The PDK used here is IHP SG13G2 with a modified .lib file: the timing, capacitance and power values were changed, while the .lef, .gds and wire RC files are unchanged. All results below are for the modified .lib, and differ from what the original PDK gives.

File: src/rtl/rf_pkg.sv
// Shared constants and types for the register-file write-port arbiter.
package rf_pkg;

  localparam int DATA_W = 32;
  localparam int RNUM_W = 5;
  localparam int NREGS  = 16;

  typedef enum logic {
    REQ_A = 1'b0,
    REQ_M = 1'b1
  } req_e;

  typedef struct packed {
    logic              we;
    logic [RNUM_W-1:0] regnum;
    logic [DATA_W-1:0] data;
  } wport_t;

endpackage

File: src/rtl/rr_arb2.sv
// Two-way round-robin arbiter (ALU vs load); ptr names the requester favoured in a conflict.
module rr_arb2
  import rf_pkg::*;
(
  input  logic CLK,
  input  logic RST,
  input  logic a_valid,
  input  logic m_valid,
  output logic a_ready,
  output logic m_ready,
  output req_e grant
);

  req_e ptr;

  // Ready depends only on the other side's valid, never on the requester's own valid.
  assign a_ready = !m_valid || (ptr == REQ_A);
  assign m_ready = !a_valid || (ptr == REQ_M);
  assign grant   = (a_valid && a_ready) ? REQ_A : REQ_M;

  always_ff @(posedge CLK) begin
    if (RST) begin
      ptr <= REQ_A;
    end else if (a_valid && a_ready) begin
      ptr <= REQ_M;
    end else if (m_valid && m_ready) begin
      ptr <= REQ_A;
    end
  end

endmodule

File: src/rtl/rf_write_arbiter.sv
// Shares the register file write port between ALU and load write-back, with a
// busy scoreboard of in-flight destinations and a sticky illegal-register flag.
module rf_write_arbiter
  import rf_pkg::*;
#(
  parameter int DATA_W = rf_pkg::DATA_W,
  parameter int RNUM_W = rf_pkg::RNUM_W,
  parameter int NREGS  = rf_pkg::NREGS
) (
  input  logic              CLK,
  input  logic              RST,
  input  logic              a_valid,
  output logic              a_ready,
  input  logic [RNUM_W-1:0] a_regnum,
  input  logic [DATA_W-1:0] a_data,
  input  logic              m_valid,
  output logic              m_ready,
  input  logic [RNUM_W-1:0] m_regnum,
  input  logic [DATA_W-1:0] m_data,
  input  logic              iss_valid,
  input  logic [RNUM_W-1:0] iss_regnum,
  output logic              rf_we,
  output logic [RNUM_W-1:0] rf_regnum,
  output logic [DATA_W-1:0] rf_data,
  output logic [NREGS-1:0]  busy,
  output logic              err
);

  localparam logic [RNUM_W:0] NREGS_X = (RNUM_W+1)'(NREGS);

  req_e              grant;
  logic              xfer;
  logic [RNUM_W-1:0] w_regnum;
  logic [DATA_W-1:0] w_data;
  logic              w_illegal;
  logic              w_write;
  logic              iss_illegal;
  logic              iss_set;
  logic [NREGS-1:0]  busy_next;
  wport_t            wport_q;

  rr_arb2 u_arb (
    .CLK     (CLK),
    .RST     (RST),
    .a_valid (a_valid),
    .m_valid (m_valid),
    .a_ready (a_ready),
    .m_ready (m_ready),
    .grant   (grant)
  );

  assign xfer     = (a_valid && a_ready) || (m_valid && m_ready);
  assign w_regnum = (grant == REQ_M) ? m_regnum : a_regnum;
  assign w_data   = (grant == REQ_M) ? m_data : a_data;

  assign w_illegal   = xfer && ({1'b0, w_regnum} >= NREGS_X);
  assign w_write     = xfer && !w_illegal && (w_regnum != '0);
  assign iss_illegal = iss_valid && ({1'b0, iss_regnum} >= NREGS_X);
  assign iss_set     = iss_valid && !iss_illegal && (iss_regnum != '0);

  always_ff @(posedge CLK) begin
    if (RST) begin
      wport_q <= '0;
    end else begin
      wport_q.we <= w_write;
      if (w_write) begin
        wport_q.regnum <= w_regnum;
        wport_q.data   <= w_data;
      end
    end
  end

  assign rf_we     = wport_q.we;
  assign rf_regnum = wport_q.regnum;
  assign rf_data   = wport_q.data;

  // Clear on commit first, then set on issue, so a newer in-flight write keeps the bit.
  always_comb begin
    busy_next = busy;
    for (int unsigned i = 0; i < NREGS; i++) begin
      if (rf_we && (rf_regnum == RNUM_W'(i))) begin
        busy_next[i] = 1'b0;
      end
      if (iss_set && (iss_regnum == RNUM_W'(i))) begin
        busy_next[i] = 1'b1;
      end
    end
  end

  always_ff @(posedge CLK) begin
    if (RST) begin
      busy <= '0;
      err  <= 1'b0;
    end else begin
      busy <= busy_next;
      if (w_illegal || iss_illegal) begin
        err <= 1'b1;
      end
    end
  end

endmodule

File: config.mk
export PLATFORM = ihp-sg13g2
export DESIGN_NAME = rf_write_arbiter
export DESIGN_NICKNAME = d
export VERILOG_FILES = /design/src/rtl/rf_pkg.sv /design/src/rtl/rr_arb2.sv /design/src/rtl/rf_write_arbiter.sv
export SDC_FILE = /design/constraint.sdc
export NUM_CORES = 1
export LEC_CHECK = 0
export ABC_AREA = 0
export ABC_CLOCK_PERIOD_IN_PS = 3810
export BUFFER_PORTS_ARGS = -buffer_cell sg13g2_buf_4
export CAP_MARGIN = 20
export CORE_UTILIZATION = 50
export CTS_BUF_LIST = sg13g2_buf_2 sg13g2_buf_4 sg13g2_buf_8
export DETAILED_ROUTE_END_ITERATION = 16
export LIB_FILES = /design/modified/sg13g2_stdcell_typ_1p20V_25C.lib
export PLACE_DENSITY_LB_ADDON = 0.12
export SYNTH_ARGS = -nofsm -noshare
export SYNTH_HDL_FRONTEND = slang
export SYNTH_SLANG_ARGS = --single-unit
File: constraint.sdc
create_clock -name CLK -period 3.81 [get_ports CLK]
set_input_delay 0.762 -clock CLK [delete_from_list [all_inputs] [get_ports CLK]]
set_output_delay 0.762 -clock CLK [all_outputs]
set_load 0.01 [all_outputs]
File: ihp-sg13g2_excerpts/config.mk
# Excerpt of ihp-sg13g2/config.mk
# A value set with ?= is a default, which the design's own settings replace.
export DONT_USE_CELLS += \
sg13g2_lgcp_1 \
sg13g2_sighold \
sg13g2_slgcp_1 \
sg13g2_dfrbp_2
export IO_PLACER_V ?= Metal2
export IO_PLACER_H ?= Metal3
export CORE_MARGIN ?= 17.5
export PLACE_DENSITY ?= 0.65
export MIN_ROUTING_LAYER    ?= Metal2
export MAX_ROUTING_LAYER    ?= Metal5
File: ihp-sg13g2_excerpts/tech.lef
# Excerpt of ihp-sg13g2/lef/sg13g2_tech.lef
LAYER Metal1
  TYPE ROUTING ;
  DIRECTION HORIZONTAL ;
  PITCH 0.42 ;
  WIDTH 0.16 ;
END Metal1
LAYER Metal2
  TYPE ROUTING ;
  DIRECTION VERTICAL ;
  PITCH 0.48 ;
  WIDTH 0.20 ;
END Metal2
LAYER Metal3
  TYPE ROUTING ;
  DIRECTION HORIZONTAL ;
  PITCH 0.42 ;
  WIDTH 0.20 ;
END Metal3
LAYER Metal4
  TYPE ROUTING ;
  DIRECTION VERTICAL ;
  PITCH 0.48 ;
  WIDTH 0.20 ;
END Metal4
LAYER Metal5
  TYPE ROUTING ;
  DIRECTION HORIZONTAL ;
  PITCH 0.42 ;
  WIDTH 0.20 ;
END Metal5
# Excerpt of ihp-sg13g2/lef/sg13g2_stdcell.lef
SITE CoreSite
  CLASS CORE ;
  SIZE 0.48 BY 3.78 ;
END CoreSite
File: ihp-sg13g2_excerpts/setRC.tcl
# Excerpt of ihp-sg13g2/setRC.tcl
# Resistance in kohm and capacitance in pF, per um of wire. Final timing uses extracted values instead.
set_layer_rc -layer Metal2 -resistance 2.53519E-03 -capacitance 1.69121E-04
set_layer_rc -layer Metal3 -resistance 1.54329E-03 -capacitance 1.82832E-04
set_layer_rc -layer Metal4 -resistance 6.31424E-04 -capacitance 1.66454E-04
set_layer_rc -layer Metal5 -resistance 6.84051E-04 -capacitance 8.57431E-05
set_wire_rc -signal -resistance 2.07259E-03 -capacitance 1.73072E-04
set_wire_rc -clock -resistance 2.48603E-03 -capacitance 1.44812E-04
File: ihp-sg13g2_excerpts/modified/cells.lib
/* modified .lib (not the original values) */
/* Excerpt of the modified library that the flow read. Cells: for some kinds of gate, the type with
   the most total area after synthesis of the first run. It also covers part of the worst setup path
   after synthesis of the first run. Some of that path's arcs have their delay table, with only the
   index points near the path's slews and loads. Where several tables fit an arc's edges, the
   slowest sets its delay; tables that set no delay on this path are left out. Further tables are
   examples, with their first few index points only. Other cells, attributes and tables are omitted.
   */
/* /design/modified/sg13g2_stdcell_typ_1p20V_25C.lib (modified) */
library (sg13g2_stdcell_typ_1p20V_25C) {
  delay_model : table_lookup;
  capacitive_load_unit (1,pf);
  leakage_power_unit : "1pW";
  time_unit : "1ns";
  voltage_unit : "1V";
  nom_voltage : 1.2;
  power_lut_template (POWER_7x7ds1) {
    variable_1 : input_transition_time;
    variable_2 : total_output_net_capacitance;
  }
  lu_table_template (TIMING_DELAY_7x7ds1) {
    variable_1 : input_net_transition;
    variable_2 : total_output_net_capacitance;
  }
  power_lut_template (passive_POWER_7x1ds1) {
    variable_1 : input_transition_time;
  }
  cell (sg13g2_a21oi_1) {
    area : 9.072;
    cell_leakage_power : 250.705;
    pin (Y) {
      direction : "output";
      function : "!((A1*A2)+B1)";
      timing () {
        related_pin : "A2";
        timing_sense : negative_unate;
        timing_type : combinational;
        cell_fall (TIMING_DELAY_7x7ds1) {
          index_1 ("0.0186, 0.0966");
          index_2 ("0.001, 0.0234");
          values ( \
            "0.0467872, 0.14792", \
            "0.077602, 0.187874" \
          );
        }
      }
    }
    pin (A1) {
      direction : "input";
      capacitance : 0.00415921;
      rise_capacitance : 0.00412057;
      fall_capacitance : 0.00419785;
    }
    pin (A2) {
      direction : "input";
      capacitance : 0.0042083;
      rise_capacitance : 0.00427223;
      fall_capacitance : 0.00414436;
    }
    pin (B1) {
      direction : "input";
      capacitance : 0.00397204;
      rise_capacitance : 0.00406934;
      fall_capacitance : 0.00387475;
    }
  }
  cell (sg13g2_and3_1) {
    area : 12.7008;
    cell_leakage_power : 187.727;
    pin (X) {
      direction : "output";
      function : "(A*B*C)";
      timing () {
        related_pin : "A";
        timing_sense : positive_unate;
        timing_type : combinational;
        cell_rise (TIMING_DELAY_7x7ds1) {
          index_1 ("0.0186, 0.0966, 0.174");
          index_2 ("0.001, 0.0234, 0.039");
          values ( \
            "0.124063, 0.228401, 0.28907", \
            "0.167946, 0.272989, 0.334055", \
            "0.199892, 0.307053, 0.368149" \
          );
        }
      }
    }
    pin (A) {
      direction : "input";
      capacitance : 0.00235822;
      rise_capacitance : 0.0023516;
      fall_capacitance : 0.00236483;
    }
    pin (B) {
      direction : "input";
      capacitance : 0.0023384;
      rise_capacitance : 0.00237757;
      fall_capacitance : 0.00229923;
    }
    pin (C) {
      direction : "input";
      capacitance : 0.00234591;
      rise_capacitance : 0.00239625;
      fall_capacitance : 0.00229557;
    }
  }
  cell (sg13g2_buf_1) {
    area : 7.2576;
    cell_leakage_power : 134.587;
    pin (X) {
      direction : "output";
      function : "A";
    }
    pin (A) {
      direction : "input";
      capacitance : 0.00307821;
      rise_capacitance : 0.00311811;
      fall_capacitance : 0.00303831;
    }
  }
  cell (sg13g2_buf_2) {
    area : 9.072;
    pin (X) {
      direction : "output";
      function : "A";
      timing () {
        related_pin : "A";
        timing_sense : positive_unate;
        timing_type : combinational;
        cell_rise (TIMING_DELAY_7x7ds1) {
          index_1 ("0.0186, 0.0966");
          index_2 ("0.0468, 0.078");
          values ( \
            "0.188041, 0.253251", \
            "0.245437, 0.310576" \
          );
        }
      }
    }
    pin (A) {
      direction : "input";
      capacitance : 0.00356219;
      rise_capacitance : 0.00362168;
      fall_capacitance : 0.00350271;
    }
  }
  cell (sg13g2_dfrbpq_1) {
    area : 48.9888;
    cell_leakage_power : 612.619;
    pin (Q) {
      direction : "output";
      function : "IQ";
      timing () {
        related_pin : "CLK";
        timing_sense : non_unate;
        timing_type : rising_edge;
        cell_rise (TIMING_DELAY_7x7ds1) {
          index_1 ("0.0186, 0.0966, 0.174");
          index_2 ("0.001, 0.0234, 0.039");
          values ( \
            "0.167254, 0.237065, 0.283413", \
            "0.207455, 0.277881, 0.324353", \
            "0.234921, 0.305218, 0.351678" \
          );
        }
      }
    }
    pin (CLK) {
      direction : "input";
      capacitance : 0.0026035;
      rise_capacitance : 0.00279119;
      fall_capacitance : 0.00238453;
      internal_power () {
        rise_power (passive_POWER_7x1ds1) {
          index_1 ("0.0186, 0.0966, 0.174");
          values ( \
            "0.012041, 0.0116199, 0.0116487" \
          );
        }
      }
    }
    pin (D) {
      direction : "input";
      capacitance : 0.00133444;
      rise_capacitance : 0.00132496;
      fall_capacitance : 0.00134394;
    }
    pin (RESET_B) {
      direction : "input";
      capacitance : 0.00478146;
      rise_capacitance : 0.00479079;
      fall_capacitance : 0.00477368;
    }
    ff (IQ,IQN) {
      clear : "RESET_B'";
      clocked_on : "CLK";
      next_state : "D";
    }
  }
  cell (sg13g2_inv_1) {
    area : 5.4432;
    cell_leakage_power : 158.768;
    pin (Y) {
      direction : "output";
      function : "!(A)";
      timing () {
        related_pin : "A";
        timing_sense : negative_unate;
        timing_type : combinational;
        cell_rise (TIMING_DELAY_7x7ds1) {
          index_1 ("0.0186, 0.0966");
          index_2 ("0.001, 0.0234");
          values ( \
            "0.0333148, 0.137533", \
            "0.0645301, 0.206354" \
          );
        }
      }
    }
    pin (A) {
      direction : "input";
      capacitance : 0.00278143;
      rise_capacitance : 0.00283162;
      fall_capacitance : 0.00273124;
    }
  }
  cell (sg13g2_mux2_1) {
    area : 18.144;
    cell_leakage_power : 569.043;
    pin (X) {
      direction : "output";
      function : "(!S*A0)+(S*A1)";
      timing () {
        related_pin : "S";
        timing_sense : negative_unate;
        timing_type : combinational;
        when : "(A0 * !A1)";
        cell_fall (TIMING_DELAY_7x7ds1) {
          index_1 ("0.3294, 0.6408");
          index_2 ("0.001, 0.0234");
          values ( \
            "0.203642, 0.263684", \
            "0.244259, 0.304324" \
          );
        }
      }
      internal_power () {
        related_pin : "S";
        rise_power (POWER_7x7ds1) {
          index_1 ("0.0186, 0.0966, 0.174");
          index_2 ("0.001, 0.0234");
          values ( \
            "0.00653527, 0.00680931", \
            "0.00646951, 0.00672965", \
            "0.00644705, 0.00665621" \
          );
        }
      }
    }
    pin (A0) {
      direction : "input";
      capacitance : 0.00330885;
      rise_capacitance : 0.00335938;
      fall_capacitance : 0.00325832;
    }
    pin (A1) {
      direction : "input";
      capacitance : 0.00343269;
      rise_capacitance : 0.00348301;
      fall_capacitance : 0.00338236;
    }
    pin (S) {
      direction : "input";
      capacitance : 0.00600987;
      rise_capacitance : 0.00606494;
      fall_capacitance : 0.0059548;
    }
  }
  cell (sg13g2_nand2_1) {
    area : 7.2576;
    cell_leakage_power : 128.368;
    pin (Y) {
      direction : "output";
      function : "!(A*B)";
      timing () {
        related_pin : "B";
        timing_sense : negative_unate;
        timing_type : combinational;
        cell_rise (TIMING_DELAY_7x7ds1) {
          index_1 ("0.0186, 0.0966, 0.174");
          index_2 ("0.001, 0.0234, 0.039");
          values ( \
            "0.024096, 0.0821157, 0.121518", \
            "0.0475353, 0.12146, 0.161992", \
            "0.0600035, 0.152971, 0.197882" \
          );
        }
        cell_fall (TIMING_DELAY_7x7ds1) {
          index_1 ("0.0186, 0.0966");
          index_2 ("0.001, 0.0234");
          values ( \
            "0.0319054, 0.116639", \
            "0.0543219, 0.150205" \
          );
        }
      }
      internal_power () {
        related_pin : "B";
        rise_power (POWER_7x7ds1) {
          index_1 ("0.0186, 0.0966");
          index_2 ("0.001, 0.0234, 0.039");
          values ( \
            "0.00118925, 0.0012792, 0.00126416", \
            "0.00109625, 0.00119621, 0.00119938" \
          );
        }
      }
    }
    pin (A) {
      direction : "input";
      capacitance : 0.00300137;
      rise_capacitance : 0.00304475;
      fall_capacitance : 0.00295799;
    }
    pin (B) {
      direction : "input";
      capacitance : 0.00309724;
      rise_capacitance : 0.00321987;
      fall_capacitance : 0.00297461;
    }
  }
  cell (sg13g2_nor2_1) {
    area : 7.2576;
    cell_leakage_power : 135.165;
    pin (Y) {
      direction : "output";
      function : "!(A+B)";
      timing () {
        related_pin : "A";
        timing_sense : negative_unate;
        timing_type : combinational;
        cell_rise (TIMING_DELAY_7x7ds1) {
          index_1 ("0.0186, 0.0966");
          index_2 ("0.001, 0.0234, 0.039");
          values ( \
            "0.0675361, 0.278396, 0.422941", \
            "0.105633, 0.328504, 0.473535" \
          );
        }
      }
    }
    pin (A) {
      direction : "input";
      capacitance : 0.00416573;
      rise_capacitance : 0.00412669;
      fall_capacitance : 0.00420478;
    }
    pin (B) {
      direction : "input";
      capacitance : 0.00399911;
      rise_capacitance : 0.00410009;
      fall_capacitance : 0.00389812;
    }
  }
  cell (sg13g2_o21ai_1) {
    area : 9.072;
    cell_leakage_power : 273.542;
    pin (Y) {
      direction : "output";
      function : "!((A1+A2)*B1)";
      timing () {
        related_pin : "A1";
        timing_sense : negative_unate;
        timing_type : combinational;
        cell_rise (TIMING_DELAY_7x7ds1) {
          index_1 ("0.0186, 0.0966, 0.174");
          index_2 ("0.001, 0.0234, 0.039");
          values ( \
            "0.0594889, 0.199028, 0.294576", \
            "0.08486, 0.227868, 0.323668", \
            "0.101357, 0.252551, 0.348701" \
          );
        }
      }
    }
    pin (A1) {
      direction : "input";
      capacitance : 0.00340527;
      rise_capacitance : 0.00349882;
      fall_capacitance : 0.00331171;
    }
    pin (A2) {
      direction : "input";
      capacitance : 0.00337401;
      rise_capacitance : 0.00356282;
      fall_capacitance : 0.0031852;
    }
    pin (B1) {
      direction : "input";
      capacitance : 0.00324173;
      rise_capacitance : 0.00333262;
      fall_capacitance : 0.00315084;
    }
  }
  cell (sg13g2_or2_1) {
    area : 9.072;
    cell_leakage_power : 155.108;
    pin (X) {
      direction : "output";
      function : "(A+B)";
      timing () {
        related_pin : "A";
        timing_sense : positive_unate;
        timing_type : combinational;
        cell_rise (TIMING_DELAY_7x7ds1) {
          index_1 ("0.0186, 0.0966, 0.174");
          index_2 ("0.001, 0.0234, 0.039");
          values ( \
            "0.0817317, 0.177394, 0.240372", \
            "0.135619, 0.232041, 0.295095", \
            "0.170371, 0.268053, 0.331048" \
          );
        }
      }
    }
    pin (A) {
      direction : "input";
      capacitance : 0.00281437;
      rise_capacitance : 0.0028036;
      fall_capacitance : 0.00282514;
    }
    pin (B) {
      direction : "input";
      capacitance : 0.00261872;
      rise_capacitance : 0.00267781;
      fall_capacitance : 0.00255961;
    }
  }
  cell (sg13g2_tiehi) {
    area : 7.2576;
    cell_leakage_power : 90.0025;
    pin (L_HI) {
      direction : "output";
      function : "1";
    }
  }
}
Results with the modified .lib:
Word-level counts from Yosys, hierarchy flattened
Index checks and enable logic that the tools add are counted.
{"block": "op_classes", "n_lt_le_gt_ge": 2, "n_eq_ne": 30, "n_mux": 36, "bitwise_logic": 1, "reduce_logical": 69}
{"operator": "$eq A5 B4 Y1 const B", "count": 16}
{"operator": "$eq A5 B3 Y1 const B", "count": 8}
{"operator": "$logic_and A1 B1 Y1", "count": 40}
{"operator": "$mux W1", "count": 34}
{"operator": "$reduce_bool A2 Y1", "count": 17}
{"operator": "$mux W32", "count": 1}
{"operator": "$eq A5 B2 Y1 const B", "count": 4}
{"operator": "$eq A5 B1 Y1 const B", "count": 2}
{"operator": "$ge A5 B5 Y1 const B", "count": 2}
{"operator": "$logic_not A5 Y1", "count": 2}
{"operator": "$reduce_bool A5 Y1", "count": 2}
{"operator": "$mux W5", "count": 1}
{"operator": "$logic_not A1 Y1", "count": 4}
{"operator": "$logic_or A1 B1 Y1", "count": 4}
{"operator": "$not A1 Y1", "count": 1}
{"block": "totals", "register_bits": 56, "input_bits": 84, "out_inout_bits": 57, "elab_cells": 159}

Depth between registers and ports, before layout
Gate-level depths: netlist of the first run.
{"block": "logic_depth", "word_depth": 9, "mapped_depth": 7}

Modules after synthesis
A second synthesis of the first run with hierarchy kept.
{"block": "unflattened", "cells_unflattened": 316, "hier_area_um2": 5428.6}
{"mod": "rf_write_arbiter", "n_inst": 1, "cells_per_inst": 309, "area_per_inst_um2": 5319.8, "seq_area_each_um2": 2645.4}
{"mod": "rr_arb2", "n_inst": 1, "cells_per_inst": 7, "area_per_inst_um2": 108.9, "seq_area_each_um2": 49.0}

Worst setup path after synthesis of the first run
Ideal clock, no wire load.
{"block": "synth_path", "path_kind": "input port to flip-flop", "startpoint": "input port m_valid", "endpoint": "register wport_q (netlist bit rf_data[10])", "setup_time_ps": 145, "t_arrival_ps": 1883, "required_time_ps": 3665, "setup_slack_ps": 1782, "path_stages": 7, "cell_sequence": "nand2_1 > nand2_1 > buf_2 > buf_1 > mux2_1 > nand2_1 > a21oi_1"}
{"block": "synth_between", "elab_chain_cells": 9, "elab_cells_between_ends": 13}
{"element": "start: declaration", "line_no": "rf_write_arbiter.sv:16", "source": "input logic m_valid,"}
{"element": "$logic_not A1 Y1", "line_no": "rr_arb2.sv:17", "source": "assign a_ready = !m_valid || (ptr == REQ_A);"}
{"element": "$logic_or A1 B1 Y1", "line_no": "rr_arb2.sv:17"}
{"element": "$logic_and A1 B1 Y1", "line_no": "rr_arb2.sv:19, rf_write_arbiter.sv:52"}
{"element": "$mux W5", "line_no": "rf_write_arbiter.sv:53", "source": "assign w_regnum = (grant == REQ_M) ? m_regnum : a_regnum;"}
{"element": "$ge A5 B5 Y1", "line_no": "rf_write_arbiter.sv:56", "source": "assign w_illegal = xfer && ({1'b0, w_regnum} >= NREGS_X);"}
{"element": "$logic_and A1 B1 Y1", "line_no": "rf_write_arbiter.sv:56"}
{"element": "$logic_not A1 Y1", "line_no": "rf_write_arbiter.sv:57", "source": "assign w_write = xfer && !w_illegal && (w_regnum != '0);"}
{"element": "$logic_and A1 B1 Y1 (2 in a row)", "line_no": "rf_write_arbiter.sv:57"}
{"element": "end: declaration", "line_no": "rf_write_arbiter.sv:40", "source": "wport_t wport_q;"}
Several ways; a longest one is shown, not always the timed one.
A chain may end at the register's enable or synchronous reset.

Final worst setup path of the first run
{"block": "layout_path", "startpoint": "input port m_valid", "endpoint": "register wport_q (netlist bit rf_data[28])"}
Same word-level chain as after synthesis.

Cells and area after synthesis of the first run, for the excerpt's cell types
{"cell": "dfrbpq_1", "count": 55, "area_um2": 2694.4}
{"cell": "mux2_1", "count": 36, "area_um2": 653.2}
{"cell": "nand2_1", "count": 49, "area_um2": 355.6}
{"cell": "a21oi_1", "count": 35, "area_um2": 317.5}
{"cell": "nor2_1", "count": 20, "area_um2": 145.2}
{"cell": "buf_1", "count": 12, "area_um2": 87.1}
{"cell": "inv_1", "count": 8, "area_um2": 43.5}
{"cell": "and3_1", "count": 3, "area_um2": 38.1}
{"cell": "buf_2", "count": 4, "area_um2": 36.3}
{"cell": "o21ai_1", "count": 4, "area_um2": 36.3}
{"cell": "or2_1", "count": 1, "area_um2": 9.1}
{"cell": "tiehi", "count": 1, "area_um2": 7.3}
{"cell": "other types (11)", "count": 77, "area_um2": 776.0}
{"cell": "total", "count": 305, "area_um2": 5199.5}

Worst setup path after synthesis of the first run, arc by arc
Ideal clock, no wire load.
{"block": "synth_path_start", "path_kind": "input port to flip-flop", "port_arrival_ns": 0.7620}
{"cell": "nand2_1", "arc": "B -> Y", "edge_in_out": "rise -> fall", "input_transition_ns": 0.0000, "load_pF": 0.0213, "arc_delay_ns": 0.1010, "out_arrival_ns": 0.8630}
{"cell": "nand2_1", "arc": "B -> Y", "edge_in_out": "fall -> rise", "input_transition_ns": 0.1198, "load_pF": 0.0079, "arc_delay_ns": 0.0757, "out_arrival_ns": 0.9388}
{"cell": "buf_2", "arc": "A -> X", "edge_in_out": "rise -> rise", "input_transition_ns": 0.0578, "load_pF": 0.0528, "arc_delay_ns": 0.2294, "out_arrival_ns": 1.1682}
{"cell": "buf_1", "arc": "A -> X", "edge_in_out": "rise -> rise", "input_transition_ns": 0.1735, "load_pF": 0.0606, "arc_delay_ns": 0.4091, "out_arrival_ns": 1.5773}
{"cell": "mux2_1", "arc": "S -> X", "edge_in_out": "rise -> fall", "input_transition_ns": 0.3790, "load_pF": 0.0030, "arc_delay_ns": 0.2154, "out_arrival_ns": 1.7927}
{"cell": "nand2_1", "arc": "B -> Y", "edge_in_out": "fall -> rise", "input_transition_ns": 0.0328, "load_pF": 0.0043, "arc_delay_ns": 0.0373, "out_arrival_ns": 1.8300}
{"cell": "a21oi_1", "arc": "A2 -> Y", "edge_in_out": "rise -> fall", "input_transition_ns": 0.0304, "load_pF": 0.0013, "arc_delay_ns": 0.0530, "out_arrival_ns": 1.8830}
{"block": "synth_capture", "t_arrival_ns": 1.8830, "required_time_ns": 3.6646, "setup_slack_ns": 1.7816}

Results with the modified .lib:
==> impl_metrics.toml, run 1 <==
[final_layout]
fin_cells = 514
synthToLayoutAreaGrowth_pct = 49.0
nFillCells = 461
drive_gt1_frac = 0.288
antenna_cells = 0
final_nets = 599

[worst_setup_path]
max_stage_delay_ns = 0.52
path_cells = "buf_4, nand2_1, nand2_1, a221oi_1, buf_1, buf_1, nand2_1, a21oi_1"
critPathBufInv = 3
crit_path_frequent_cell = "nand2_1"
cp.depth = 8
crit_path_max_fanout = 8
crit_path_start_kind = "input pin"
required_ns = 4.05
worstPathArrival_ns = 2.56
path_delay_family = "buffers and inverters"
cpMaxStageDelayCell = "a221oi_1"
r2r_cells = 7
critPathCaptureType = "flop"
critical_path_class = "input pin to flop"

[floorplan]
fp-row-count = 26
dieArea_um2 = 18800
core-area_um2 = 9950
fp.dieH_um = 137
io_pins = 141
start_util = 0.522
tap_cells = 0
die_w_um = 137

[clock_tree]
insertion_delay_ns = 0.38
htreeDepth = 3
cts_tree = "built"
clock_path_buffers = 2
postCtsSetupRepairBufs = 0
cts-root-buf = "buf_4"
clock_sinks = 55
cts_resized = 0
cts_buffers = 9
clk_pin_slew_ns = 0.07
ctsHoldBuffers = 0

[synth]
synth_xor_area_frac = 0
ys_seq_elements = 55
yosys.area_share.simple = 0.207
ys.flop_type = "dfrbpq_1"
muxShareOfSynthArea = 0.126
yosysMostFrequentCell = "dfrbpq_1"
synth_largest_area_cell = "dfrbpq_1"
synthTopCellsByArea = "dfrbpq_1 (52%), mux2_1 (13%), nand2_1 (6.8%)"
synth_top_area_share = 0.518
synthTopCellsByCount = "dfrbpq_1 (55), nand2_1 (49), mux2_1 (36), nand2b_1 (36), a21oi_1 (35)"
synth-compound-area-share = 0.105
syn_area_um2 = 5200
ys_seq_area_frac = 0.518
synth_warnings = 1
synth_comb_area_leader = "simple AND/OR/NAND/NOR gates"
netlist_instances = 305
syn-mean-instance-area_um2 = 17.0
synth_cell_types = 23

[power_and_ir_drop]
vdd_drop_max_uv = 1780
leakage_nw = 283
switching_share = 0.166
switching_power_mw = 0.215
p_seq_frac = 0.694
power-per-cell-area_nw_per_um2 = 167
clkPwrFrac = 0.156
combPwrFrac = 0.150
intPower_mw = 1.08

[timing]
hold_viol = 0
drv_fanout = 0
fin_setup_tns_ns = 0
max-slew-margin-rel = 0.743
min_period_ns = 2.32
fin_crit_sh = 0.609
setup_viol = 0
max_freq_ghz = 0.431
worst_pin_slew_ns = 0.644
skew_ns = 0.00794
rsz0062_at_grt = "false"
maxSlewViolCount = 0

[flow_run]
cap_violations = 0

[route]
vias = 2584
drt-total-wl_um = 12100
via_per_inst = 5.03
ant_nets = 0
drc = 0
wire_per_inst_um = 23.6
drt_first_pass_iters = 4
drt_iter0_drc = 131

[global_routing]
grt_pass1_vias = 2765
grt_max_degree = 9
grt_usage = 0.0870
grt_pass1_wl_um = 18600
overflow = 0
antenna_found_initial = 0

[place]
placed_cells = 504
port_buffers = 139
dpl.hpwl_um = 10500
routabilityCongestion = 0.569

[run_status]
outcome = "complete, no violations"

[min_path]
hp-class = "flop to flop"
hold_depth = 2
[state kept, by name, indices dropped and copies added, names as in the netlist]
| signal | count |
|---|---|
| err | 1 |
| rf_regnum | 5 |
| u_arb.ptr | 1 |
| busy | 15 |
| rf_we | 1 |
| rf_data | 32 |
[through the flow]
step / instance area [um2] / setup slack [ns] / util / total power [mW] / hold slack, ns
2_1_floorplan: 5590 / 1.78 / - / 1.00 / 0.324
3_3_place_gp: 7610 / 1.19 / 0.765 / 1.11 / 0.316
3_5_place_dp: 7610 / 1.10 / 0.765 / 1.11 / 0.319
4_1_cts: 7750 / 1.50 / 0.779 / 1.30 / 0.341
5_1_grt: 7750 / 1.31 / 0.779 / 1.34 / 0.356
6_report: 7750 / 1.49 / 0.779 / 1.30 / 0.340
[area by class of cell]
type | instances | area (um2) | share of cell area
Clock inverter | 1 | 5.44 | 0.000702
Multi-Input combinational cell | 222 | 2280 | 0.294
Tie cell | 56 | 406 | 0.0524
Sequential cell | 55 | 2690 | 0.348
Timing Repair Buffer | 163 | 2190 | 0.283
Clock buffer | 9 | 131 | 0.0169
Inverter | 8 | 43.5 | 0.00562
[cells by family (layout without fill, tap and decap cells)]
logic type             count (synthesis)  count (layout)
and+or+nand+nor                      130             130
AOI/OAI and AO/OA                     56              56
DFF                                   55              55
muxes                                 36              36
buffers and inverters                 26             181
other                                  2              56
[tightest hold or removal path, delay by kind of cell, from the launching register on]
kind | cells | cell delay (ns)
simple gates | 1 | 0.04
compound gates | 1 | 0.05
flops | 1 | 0.22
[power groups by stage]
stage / clock network (mW) / logic (mW) / registers (mW)
finish: 0.202 / 0.194 / 0.899
global route: 0.229 / 0.212 / 0.900
CTS: 0.210 / 0.195 / 0.899
detailed placement: 0 / 0.194 / 0.917
global placement: 0 / 0.190 / 0.916
floorplan: 0 / 0.0850 / 0.918
[cells in the final DEF (no fill, tap or decap), types with 3 or more instances in the layout]
cell and n:
nor4_1 3, nor3_1 5, tiehi 55, buf_4 148
and3_1 3, nand3_1 5, buf_1 24, mux2_1 36
nand2_1 49, nor2b_1 4, dfrbpq_1 55, inv_1 9
nor2_1 20, o21ai_1 4, a21oi_1 35, nand2b_1 36
a22oi_1 15
[worst paths after layout]
| path | start | end | slack, ns |
|---|---|---|---|
| hold reg to reg | rf_data[31] | rf_data[31] | 0.34 |
| setup / recovery | m_valid | rf_data[28] | 1.49 |
| setup reg to reg | u_arb.ptr | rf_data[28] | 1.74 |
| hold / removal | rf_data[31] | rf_data[31] | 0.34 |
[layer usage]
metal / track usage / wire length [um] / up-vias / share of wire
Metal1: - / - / 1443 / -
Metal3: 0.138 / 5350 / 40 / 0.44
Metal4: 0.00196 / 265 / 0 / 0.022
Metal2: 0.218 / 6500 / 1101 / 0.54
Metal5: 0 / 0 / - / 0
(Power assumes the default switching activity.)
==> inputs of run 2 (changes only) <==
--- a/config.mk
+++ b/config.mk
@@ -6,10 +6,10 @@
 export NUM_CORES = 1
 export LEC_CHECK = 0
 export ABC_AREA = 0
-export ABC_CLOCK_PERIOD_IN_PS = 3810
+export ABC_CLOCK_PERIOD_IN_PS = 1900
 export BUFFER_PORTS_ARGS = -buffer_cell sg13g2_buf_4
 export CAP_MARGIN = 20
-export CORE_UTILIZATION = 50
+export CORE_UTILIZATION = 45
 export CTS_BUF_LIST = sg13g2_buf_2 sg13g2_buf_4 sg13g2_buf_8
 export DETAILED_ROUTE_END_ITERATION = 16
 export LIB_FILES = /design/modified/sg13g2_stdcell_typ_1p20V_25C.lib
==> constraint.sdc (replaced) <==
create_clock -name CLK -period 1.9 [get_ports CLK]
set_input_delay 0.38 -clock CLK [delete_from_list [all_inputs] [get_ports CLK]]
set_output_delay 0.38 -clock CLK [all_outputs]
set_load 0.01 [all_outputs]
Results with the modified .lib:
==> run 2 against run 1 <==
  * Die area is 8.2% higher
  * Sequential share of layout area fell by 0.67 points
  * Global-route usage shrank 0.26 points
  * Total power rose by 100%
  * Setup slack got worse by 1.3 ns
  * Design area is 2.0% higher
  * Critical path depth decreased by 1
  * Sequential cell count unchanged
  * Final cell count rose by 3.1%
  * Register-to-register slack got worse by 1.6 ns
  * First-iteration DRC count up 31%
  * Core utilization decreased by 8.1 points
  * Critical endpoint unchanged
  * Highest routed layer unchanged
==> impl_metrics.toml, run 2 (synthesis gave the netlist of run 1 again) <==
[global_routing]
grt_pass1_wl_um = 18700
antenna_found_initial = 0
grt_usage = 0.0844
grt_max_degree = 9
overflow = 0
grt_pass1_vias = 2815

[worst_setup_path]
max_stage_delay_ns = 0.34
path_cells = "nand2_1, nand3b_1, a221oi_1, buf_1, buf_1, nand2_1, a21oi_1"
crit_path_start_kind = "flop"
path_delay_family = "buffers and inverters"
r2r_slack_ns = 0.16
cpMaxStageDelayCell = "a221oi_1"
required_ns = 2.15
reg2reg_to = "rf_data[28]"
crit_path_max_fanout = 8
rr_startpoint = "u_arb.ptr"
critPathBufInv = 2
critPathCaptureType = "flop"
r2r_cells = 7
critical_path_class = "flop to flop"
worstPathArrival_ns = 1.99

[final_layout]
largest_reg_flops = 32
antenna_cells = 0
synthToLayoutAreaGrowth_pct = 52.0
drive_gt1_frac = 0.296
final_common_cell = "buf_4"
multi_input_area_um2 = 2280
fin_cells = 530
nFillCells = 573
mostFrequentLayoutCells = "buf_4 (149), dfrbpq_1 (55), tiehi (55)"
seq_area_um2 = 2690
final_nets = 615

[power_and_ir_drop]
leakage_nw = 398
vdd_drop_max_uv = 6080
power-per-cell-area_nw_per_um2 = 332

[route]
wl_metal2_um = 6590
vias = 2646
drt_first_pass_iters = 6
wire_per_inst_um = 23.4
via_per_inst = 4.99
ant_nets = 0
drt-total-wl_um = 12400
drt_iter0_drc = 171
wl_metal4_um = 204
wl_metal3_um = 5630
drc = 0

[place]
routabilityCongestion = 0.581
placed_cells = 517
port_buffers = 139
place_ws_ns = -0.368
dpl.hpwl_um = 10600

[timing]
max_freq_ghz = 0.575
worst_pin_slew_ns = 0.524
hold_viol = 0
fin_crit_sh = 0.916
hold_ws_ns = 0.208
drv_fanout = 0
fin_setup_tns_ns = 0
max-slew-margin-rel = 0.791
skew_ns = 0.00665
setup_slack_ns = 0.160
rsz0062_at_grt = "false"
setup_viol = 0
maxSlewViolCount = 0
min_period_ns = 1.74

[clock_tree]
cts-root-buf = "buf_4"
cts_resized = 0
clock_sinks = 55
htreeDepth = 3
clk_pin_slew_ns = 0.07
cts_buffers = 9
clock_path_buffers = 2
cts_tree = "built"
insertion_delay_ns = 0.39

[min_path]
hp-start = "m_regnum[4]"
hold_depth = 3
min_to = "err"
hp-class = "input pin to flop"

[flow_run]
cap_violations = 0

[floorplan]
fp.dieH_um = 142
dieArea_um2 = 20300
fp-row-count = 28
core-area_um2 = 11300
start_util = 0.459
io_pins = 141
tap_cells = 0
die_w_um = 142

[run_status]
outcome = "complete, no violations"
==> run 2: where the power goes <==
group          total, mW  internal [mW]  switching (mW)
combinational      0.407          0.228           0.178
sequential          1.80           1.77          0.0311
clock              0.412          0.178           0.233
total               2.62           2.18           0.443
==> run 2: layer usage <==
layer,track usage,share of wire,up-vias
Metal5,0,0,-
Metal4,0,0.016,0
Metal3,0.136,0.45,39
Metal2,0.210,0.53,1130
Metal1,-,-,1477
==> run 2: metrics by stage <==
step                utilization  total power [mW]  instance area [um2]
CTS                       0.697              2.64                 7890
global route              0.697              2.72                 7900
detailed placement        0.684              2.25                 7740
floorplan                     -              2.01                 5590
finish                    0.697              2.62                 7900
global placement          0.682              2.24                 7730
==> run 2: worst max-delay path by stage <==
stage	from	to	slack [ns]	depth (start not counted)
floorplan	m_valid	rf_data[10]	0.25	7
global placement	m_regnum[0]	rf_data[14]	-0.12	7
detailed placement	m_valid	rf_data[23]	-0.37	9
CTS	u_arb.ptr	rf_data[23]	0.14	8
global route	u_arb.ptr	rf_data[23]	0.0004	8
finish	u_arb.ptr	rf_data[28]	0.16	7
==> run 2: layout make-up <==
| cell class | count | share of cell area |
|---|---|---|
| flip-flops and latches | 55 | 0.341 |
| repair buffers | 179 | 0.297 |
| multi-input cells | 222 | 0.288 |
| tie cells | 56 | 0.0514 |
| clock buffers | 9 | 0.0165 |
| inverters | 8 | 0.00551 |
| clock inverters | 1 | 0.000689 |
==> run 2: timing repair <==
action	in CTS	in global routing
setup buffers	2	1
pin swaps	1	1
hold buffers	0	0
setup endpoints to repair	9	2
==> run 2: tightest hold or removal path: stages <==
cell	delay, ns
buf_4	0.09
nand3_1	0.04
a21oi_1	0.06
